[config.mk]
export PLATFORM = asap7
export DESIGN_NAME = matmul_scheduler_flat
export DESIGN_NICKNAME = d
export VERILOG_FILES = /design/src/rtl/matmul_pkg.sv /design/src/rtl/matmul_if.sv /design/src/rtl/mac_lane.sv /design/src/rtl/matmul_scheduler.sv /design/src/flat_wrapper.sv
export SDC_FILE = /design/constraint.sdc
export NUM_CORES = 2
export LEC_CHECK = 0
export BUFFER_PORTS_ARGS = -buffer_cell BUFx2_ASAP7_75t_R
export CAP_MARGIN = 10
export CELL_PAD_IN_SITES_DETAIL_PLACEMENT = 1
export CELL_PAD_IN_SITES_GLOBAL_PLACEMENT = 2
export CORE_UTILIZATION = 43
export CORNER = TC
export CTS_CLUSTER_SIZE = 25
export DETAILED_ROUTE_END_ITERATION = 6
export PLACE_DENSITY = 0.87
export SKIP_LAST_GASP = 1
export SYNTH_ARGS = -nofsm -noshare
export SYNTH_HDL_FRONTEND = slang
export SYNTH_SLANG_ARGS = --single-unit
[constraint.sdc]
# times in ps, capacitances in fF
create_clock -name clk -period 3480 [get_ports clk]
set_input_delay 174 -clock clk [delete_from_list [all_inputs] [get_ports clk]]
set_output_delay 174 -clock clk [all_outputs]
set_load 0.5 [all_outputs]
[src/rtl/matmul_pkg.sv]
// Shared types and constants for the matrix-product scheduler.
package matmul_pkg;

  typedef enum logic [2:0] {IDLE, LOAD, RUN, DRAIN, WRITE, DONE} state_t;

  localparam int IDX_W = 4;

  // Accumulator wide enough for WIDTH full-scale products to sum without wrapping.
  function automatic int acc_width(input int bits, input int width);
    return 2 * bits + $clog2(width);
  endfunction

endpackage

[src/rtl/matmul_if.sv]
// Result stream of the matrix-product scheduler: one C element per valid/ready handshake.
interface matmul_if
  import matmul_pkg::*;
#(
  parameter int ACC_W = 50
);
  logic             res_valid;
  logic             res_ready;
  logic [IDX_W-1:0] res_row;
  logic [IDX_W-1:0] res_col;
  logic [ACC_W-1:0] res_data;

  modport master (output res_valid, res_row, res_col, res_data, input res_ready);
  modport slave  (input res_valid, res_row, res_col, res_data, output res_ready);
endinterface

[src/rtl/mac_lane.sv]
// Single multiply-accumulate lane: acc <= a*b + (clear_acc ? 0 : acc) when en.
// One registered stage; no backpressure, the scheduler gates it with en.
module mac_lane #(
  parameter int BITS  = 24,
  parameter int ACC_W = 50
) (
  input  logic             clk,
  input  logic             reset,
  input  logic             en,
  input  logic             clear_acc,
  input  logic [BITS-1:0]  a,
  input  logic [BITS-1:0]  b,
  output logic [ACC_W-1:0] acc
);

  logic [2*BITS-1:0] prod;

  assign prod = {{BITS{1'b0}}, a} * {{BITS{1'b0}}, b};

  always_ff @(posedge clk or posedge reset) begin
    if (reset) begin
      acc <= '0;
    end else if (en) begin
      acc <= ACC_W'(prod) + (clear_acc ? '0 : acc);
    end
  end

endmodule

[src/rtl/matmul_scheduler.sv]
// Sequences C=A*B through one MAC lane; first result 2+WIDTH cycles after start, then WIDTH+2 each.
// Only WRITE stalls on res_ready. Optional cycle counter: define MATMUL_CYCLE_CNT_EN.
module matmul_scheduler
  import matmul_pkg::*;
#(
  parameter int BITS  = 24,
  parameter int WIDTH = 3
) (
  input  logic            clk,
  input  logic            reset,
  input  logic            start,
  input  logic            abort,
  input  logic [BITS-1:0] a_mat [WIDTH*WIDTH],
  input  logic [BITS-1:0] b_mat [WIDTH*WIDTH],
  output logic            busy,
  output logic            done,
  matmul_if.master        res,
  output logic [15:0]     cycle_cnt
);

  localparam int ACC_W = acc_width(BITS, WIDTH);
  localparam int N     = WIDTH * WIDTH;
  localparam int MI_W  = $clog2(N);
  localparam logic [IDX_W-1:0] LAST = IDX_W'(WIDTH - 1);

  state_t           state, state_nxt;
  logic [BITS-1:0]  a_reg [N];
  logic [BITS-1:0]  b_reg [N];
  logic [IDX_W-1:0] row, col, k;
  logic [MI_W-1:0]  a_idx, b_idx;
  logic [ACC_W-1:0] lane_acc, res_q;
  logic             lane_en, clear_acc;

  always_ff @(posedge clk or posedge reset) begin
    if (reset) state <= IDLE;
    else       state <= state_nxt;
  end

  always_comb begin
    state_nxt = state;
    case (state)
      IDLE:    if (start && !abort) state_nxt = LOAD;
      LOAD:    state_nxt = RUN;
      RUN:     if (k == LAST) state_nxt = DRAIN;
      DRAIN:   state_nxt = WRITE;
      WRITE:   if (res.res_ready) state_nxt = (row == LAST && col == LAST) ? DONE : RUN;
      DONE:    state_nxt = IDLE;
      default: state_nxt = IDLE;
    endcase
    if (abort && state != IDLE) state_nxt = IDLE;
  end

  assign a_idx     = MI_W'(int'(row) * WIDTH + int'(k));
  assign b_idx     = MI_W'(int'(k) * WIDTH + int'(col));
  assign lane_en   = (state == RUN);
  assign clear_acc = (state == RUN) && (k == '0);

  mac_lane #(.BITS(BITS), .ACC_W(ACC_W)) u_lane (
    .clk       (clk),
    .reset     (reset),
    .en        (lane_en),
    .clear_acc (clear_acc),
    .a         (a_reg[a_idx]),
    .b         (b_reg[b_idx]),
    .acc       (lane_acc)
  );

  // Operands are snapshotted in LOAD so the job is immune to later input changes.
  always_ff @(posedge clk or posedge reset) begin
    if (reset) begin
      a_reg <= '{default: '0};
      b_reg <= '{default: '0};
      row   <= '0;
      col   <= '0;
      k     <= '0;
      res_q <= '0;
    end else begin
      case (state)
        LOAD: begin
          a_reg <= a_mat;
          b_reg <= b_mat;
          row   <= '0;
          col   <= '0;
          k     <= '0;
        end
        RUN:   k <= (k == LAST) ? '0 : k + 1'b1;
        DRAIN: res_q <= lane_acc;
        WRITE: if (res.res_ready) begin
          if (col == LAST) begin
            col <= '0;
            row <= (row == LAST) ? '0 : row + 1'b1;
          end else begin
            col <= col + 1'b1;
          end
        end
        default: ;
      endcase
    end
  end

  assign busy          = (state != IDLE);
  assign done          = (state == DONE);
  assign res.res_valid = (state == WRITE);
  assign res.res_row   = row;
  assign res.res_col   = col;
  assign res.res_data  = res_q;

`ifdef MATMUL_CYCLE_CNT_EN
  logic [15:0] cnt_q;

  always_ff @(posedge clk or posedge reset) begin
    if (reset)                                  cnt_q <= '0;
    else if (state == IDLE && state_nxt == LOAD) cnt_q <= '0;
    else if (busy && cnt_q != 16'hFFFF)          cnt_q <= cnt_q + 16'd1;
  end

  assign cycle_cnt = cnt_q;
`else
  assign cycle_cnt = '0;
`endif

endmodule

[src/flat_wrapper.sv]
// flat-port wrapper written by rule: the top's interface ports become plain ports
module matmul_scheduler_flat import matmul_pkg::*;
#(
  parameter int BITS  = 24,
  parameter int WIDTH = 3
)
  (clk, reset, start, abort, a_mat, b_mat, busy, done, cycle_cnt, res_res_valid, res_res_row, res_res_col, res_res_data, res_res_ready);
  matmul_if #(.ACC_W((50))) res_i ();
  input  logic clk;
  input  logic reset;
  input  logic start;
  input  logic abort;
  input  logic [BITS-1:0] a_mat[WIDTH*WIDTH];
  input  logic [BITS-1:0] b_mat[WIDTH*WIDTH];
  output logic busy;
  output logic done;
  output logic [15:0] cycle_cnt;
  output wire logic [$bits(res_i.res_valid)-1:0] res_res_valid;
  output wire logic [$bits(res_i.res_row)-1:0] res_res_row;
  output wire logic [$bits(res_i.res_col)-1:0] res_res_col;
  output wire logic [$bits(res_i.res_data)-1:0] res_res_data;
  input wire logic [$bits(res_i.res_ready)-1:0] res_res_ready;
  assign res_res_valid = res_i.res_valid;
  assign res_res_row = res_i.res_row;
  assign res_res_col = res_i.res_col;
  assign res_res_data = res_i.res_data;
  assign res_i.res_ready = res_res_ready;
  matmul_scheduler #(.BITS(BITS), .WIDTH(WIDTH)) u_core (.clk(clk), .reset(reset), .start(start), .abort(abort), .a_mat(a_mat), .b_mat(b_mat), .busy(busy), .done(done), .res(res_i), .cycle_cnt(cycle_cnt));
endmodule
Word-level counts from Yosys, hierarchy flattened --
Index checks and enable logic that the tools add are counted.
Word-level totals: input port bits 437, output and inout port bits 77, flip-flop bits (word level) 547, word-level logic and storage cells 85
Operators by class: mux-type cells 22, reductions and logical operators 13, magnitude comparators 2, equality and inequality tests 13, multiply operators 3, bitwise logic cells 2, add/sub/neg operators 6
Operators by type and width (count):
- $bmux W24 S4 | 2
- $mux W24 | 4
- $add A48 B50 Y50 | 1
- $mux W50 | 1
- $mul A24 B24 Y48 | 1
- $mux W4 | 6
- $pmux W4 S2 | 3
- $mux W3 | 5
- $pmux W3 S5 | 1
- $add A4 B1 Y4 const B | 3
- $eq A4 B2 Y1 const B | 3
- $ge A5 B5 Y1 const B | 2
- $not A4 Y5 | 2
- $add A4 B4 Y4 | 2
- $mul A4 B2 Y4 const B | 2
- $eq A3 B2 Y1 const B | 2
- $eq A3 B3 Y1 const B | 2
- $ne A3 B1 Y1 const B | 2
- $reduce_and A3 Y1 | 2
- $logic_and A1 B1 Y1 | 4
- $logic_not A4 Y1 | 1
- $ne A2 B1 Y1 const B | 2
- $reduce_bool A2 Y1 | 2
- $eq A3 B1 Y1 const B | 1
- 5 further kinds | 5

Logic depth before layout (Yosys ltp) --
depth after elaboration 8, mapped depth 41, mapped depth without buffers 35

Cells and area by module --
From an unflattened synthesis, not the netlist that was laid out.
Second synthesis, totals: cells, all modules 5496, area, all modules 691.952 um^2
Modules (own cells, without submodules):
- matmul_scheduler | seq. area each 188.403 um^2, cells each 2394, times used 1, area an instance 365.929 um^2
- mac_lane | seq. area each 18.954 um^2, cells each 3102, times used 1, area an instance 326.023 um^2

Worst setup path before layout --
OpenSTA, ideal clock, no wires.
path kind register to register, from register u_core.k[1], to register u_core.u_lane.acc[46], path buffers 5, stages on the path, launching flop included 34, setup time 18.8 ps, required time 3461.2 ps, path slack 2015.6 ps, clock period less this slack 1464.4 ps, arrival 1445.6 ps, cells stage by stage DFFASRHQNx1 -> FAx1 -> BUFx2 -> NAND2x2 -> FAx1 -> INVx1 -> BUFx2 -> BUFx2 -> OA211x2 -> AO21x1 -> OA22x2 -> BUFx2 -> BUFx2 -> NOR2x1 -> FAx1 -> INVx1 -> FAx1 -> OR3x1 -> AND2x2 -> NOR2x1 -> FAx1 -> NOR2x1 -> FAx1 -> INVx1 -> AND3x1 -> OA21x2 -> OR3x1 -> AOI221x1 -> OA211x2 -> OR3x1 -> AO21x2 -> OA21x2 -> XOR2x2 -> AO21x2
Between the ends: word-level cells in the longest chain between the ends 8, elaborated cells between the ends (all ways) 16, those cells by class 3 x add/sub; 2 x mul; 7 x mux; 2 x bitwise; 2 x reduce/logical
RTL lines:
- start: declaration | line matmul_scheduler.sv:29 | logic [IDX_W-1:0] row, col, k;
- start signal: assignment | line matmul_scheduler.sv:86 | RUN: k <= (k == LAST) ? '0 : k + 1'b1;
- $mul A4 B2 Y4 | line matmul_scheduler.sv:54 | assign b_idx = MI_W'(int'(k) * WIDTH + int'(col));
- $add A4 B4 Y4 | line matmul_scheduler.sv:54
- $not A4 Y5 (not written as such) | line matmul_scheduler.sv:64 | .b (b_reg[b_idx]),
- $bmux W24 S4 | line matmul_scheduler.sv:64
- $mux W24 (not written as such) (2 in series) | line matmul_scheduler.sv:64
- $mul A24 B24 Y48 | line mac_lane.sv:18 | assign prod = {{BITS{1'b0}}, a} * {{BITS{1'b0}}, b};
- $add A48 B50 Y50 * | line mac_lane.sv:24 | acc <= ACC_W'(prod) + (clear_acc ? '0 : acc);
- end signal: assignment | line mac_lane.sv:24
- end: declaration | line mac_lane.sv:13 | output logic [ACC_W-1:0] acc
Mark *: on every way between the ends. The rest lies on a longest branch, timed or not. The select of a mux whose other input is x is not followed. A chain may end at the register's enable or synchronous reset.

Final worst setup path --
from register u_core.row[0], in the netlist u_core.res.res_row[0], to register u_core.u_lane.acc[46]
Between the ends: word-level cells in the longest chain between the ends 8
RTL lines:
- start: declaration | line matmul_scheduler.sv:29
- start signal: assignment | line matmul_scheduler.sv:91 | row <= (row == LAST) ? '0 : row + 1'b1;
- $mul A4 B2 Y4 | line matmul_scheduler.sv:53 | assign a_idx = MI_W'(int'(row) * WIDTH + int'(k));
- $add A4 B4 Y4 | line matmul_scheduler.sv:53
- $not A4 Y5 (not written as such) | line matmul_scheduler.sv:63 | .a (a_reg[a_idx]),
- $bmux W24 S4 | line matmul_scheduler.sv:63
- $mux W24 (not written as such) (2 in series) | line matmul_scheduler.sv:63
- $mul A24 B24 Y48 | line mac_lane.sv:18
- $add A48 B50 Y50 | line mac_lane.sv:24
No other way between the ends. The select of a mux whose other input is x is not followed.

==> metrics.md <==
| Metric | Value |
|---|---|
| Status | finished, violations left |
| Failing checks | slew limit |
| Syn. warnings | 1 |
| Top FF cell, synth | DFFASRHQNx1 |
| Post-route cell area | 767.3 µm² |
| Hold_sp | u_core.b_reg[178] |
| Most common cell after layout, fill and taps aside | INVx1 |
| RePlAce Congestion | 0.5956 |
| Initial DRT Pass Iterations | 4 |
| Worst Hold End | u_core.b_reg[178] |
| R2r setup slk | 1817 ps |
| Worst skew pair latency | 101 ps |
| Period utilization | 47.79% |
| Hold depth | 2 |
| Proportion of netlist area held by the largest area contributor | 29.59% |
| Num CTS Buffers | 35 |
| Largest net degree at the start of global routing | 188 |
| Required @ worst endpoint | 3557 ps |
| Asr flop ratio synth | 100.0% |
| Via count of the first global-routing pass | 47340 |
| Clock sink total | 547 |
| Largest stage delay, worst path | 130 ps |
| Critical R2R Launch | u_core.res.res_row[0] |
| Mapped cell area | 700.7 µm² |
| Max-Cap Viols | 0 |
| Yosys top cell by area | DFFASRHQNx1 |
| N_diodes | 0 |
| Worst endpoint data arrival time | 1740 ps |
| Avg Synthesized Cell Area | 0.1273 µm² |
| CP Max Fanout | 27 |
| Antenna Nets Post-Route | 0 |
| Slowest CP cell | FAx1 |
| Reg2Reg Capture Point | u_core.u_lane.acc[46] |
| Critical Path Source Type | register |
| Sequential area share after synthesis | 29.59% |
| Worst path most repeated cell | FAx1 |
| H-tree depth | 2 |
| Pins Over Slew Limit | 79 |
| Most frequent cells in the layout | 910 x INVx1, 606 x OA21x2, 559 x NAND2x1, 547 x DFFASRHQNx1, 547 x TIEHIx1 |
| Setup violators final | 0 |
| Number of distinct standard cells referenced by the synthesized netlist | 50 |
| # fillers | 10890 |
| Syn-to-layout area delta | 9.513% |
| PostCTS Resize Cnt | 0 |
| Unrepaired setup endpoints after global routing | no |
| Initial Utilization | 43.18% |
| Routed wire length per instance | 2.843 µm |
| Hpwl dp | 14610 µm |
| Grt ovf | 0 |
| CP Class | register to register |
| Clk buf depth | 3 |
| Final Skew | 11.56 ps |
| Min-Delay Path Class | register to register |
| Syn Inst Count | 5505 |
| First-pass GRT wire length | 28300 µm |
| TNS Setup | 0 ps |
| Via-to-Cell Ratio | 7.469 |
| I/O Buffers | 497 |
| FF+latch count, synth | 547 |
| CTS hold repair buffers | 0 |
| Max Fclk | 601.3 MHz |
| Row cnt | 149 |
| Total Wirelength | 19030 µm |
| Post-CTS Setup Bufs | 0 |
| CTS clk-pin slew, worst paths | 17 ps |
| Vias | 50010 |
| Reg2Reg Depth | 32 |
| Die Ht | 42.37 µm |
| Slew headroom | -22.52% |
| Final hold violations | 0 |
| Layout cell share with drive strength beyond 1 | 35.46% |
| Worst Setup End Kind | register |
| CTS tree | built |
| Die W | 42.37 µm |
| Area after DPL | 750.1 µm² |
| Worst slew pin tran | 392.1 ps |
| Clock root cell | BUFx8 |
| Nets | 7255 |
| IO Count | 514 |
| Total GRT Usage | 12.59% |
| Post-layout minimum cycle time | 1663 ps |
| Area contributors post-synth | DFFASRHQNx1 30%, FAx1 15%, OA21x2 8.8% |
| Number of remaining DRC errors | 0 |
| Initial DRC count | 1262 |
| Core area | 1623 µm² |
| Die area | 1795 µm² |
==> worst max path at each step <==
stage | start | slack (ps) | depth (start not counted) | to
after detailed placement | u_core.res.res_row[0] | 1822 | 32 | u_core.u_lane.acc[46]
after global placement | u_core.res.res_row[0] | 1836 | 32 | u_core.u_lane.acc[46]
after global routing | u_core.res.res_row[0] | 1740 | 32 | u_core.u_lane.acc[46]
final | u_core.res.res_row[0] | 1817 | 32 | u_core.u_lane.acc[46]
after floorplan | reset | 1777 | 1 | u_core.a_reg[0]
after CTS | u_core.res.res_row[0] | 1818 | 32 | u_core.u_lane.acc[46]
==> cells in the mapped netlist (all sizes together) (7+ instances only) <==
cell and count:
OA33 29, DFFASRHQN 547, NAND2 560, AO22 9, AOI21 23, NOR2 444
AND4 17, AO32 12, INV 912, OA21 606, BUF 352, OA31 7
MAJ 54, AND3 45, FA 521, OA211 104, XNOR2 151, AND2 242
AO21 241, OA22 19, OR3 103, NOR3 8, OAI21 33, OR4 13
OR2 326, XOR2 84, AO221 13
==> through the flow <==
step	hold slack, ps	std cells	setup slack (ps)	utilization (%)
floorplan	61.74	6066	1777	-
global placement	69.46	6630	1836	46.23
detailed placement	69.77	6630	1822	46.23
CTS	69.95	6693	1818	47.20
global route	70.64	6696	1740	47.29
finish	69.24	6696	1817	47.29
==> per-layer routing <==
layer | global-route usage [%] | routed length (µm) | vias up
M4 | 3.224 | 1997 | 479
M6 | 0 | 1 | 0
M7 | 0 | 0 | -
M1 | - | - | 16940
M3 | 25.69 | 9409 | 3055
M2 | 29.80 | 6881 | 29530
M5 | 3.010 | 742 | 5
==> cell families (layout without fill, tap and decap cells) <==
family	Yosys count	count (layout)	synth area share (%)
compound gates	1122	1122	17.07
xor+xnor	235	235	5.408
fa+ha+maj	575	575	16.19
buf+inv	1264	1521	9.555
flops	547	547	29.59
other cells	2	563	0.01248
simple gates	1760	1760	22.17
==> area by class of cell <==
cell class                 instances  area [µm²]  share of cell area [%]
timing repair buffer             546       42.33                   5.516
tie                              563       24.63                   3.209
clock inverter                    12       2.435                  0.3173
sequential                       547       207.4                   27.02
multi-input combinational       3692       426.3                   55.56
inverter                         912       39.96                   5.208
clock buffer                      51       13.46                   1.754
tap                              373       10.88                   1.417
==> critical path: cells and delay by family (launching register included) <==
kind | cells | cell delay (ps)
buf+inv | 7 | 378
flops | 1 | 125
fa+ha+maj | 6 | 495
simple gates | 9 | 297
xor+xnor | 1 | 33
compound gates | 9 | 297
Power is not shown: default switching activity piles up to over one toggle a cycle in this logic, so the estimate is an artifact.
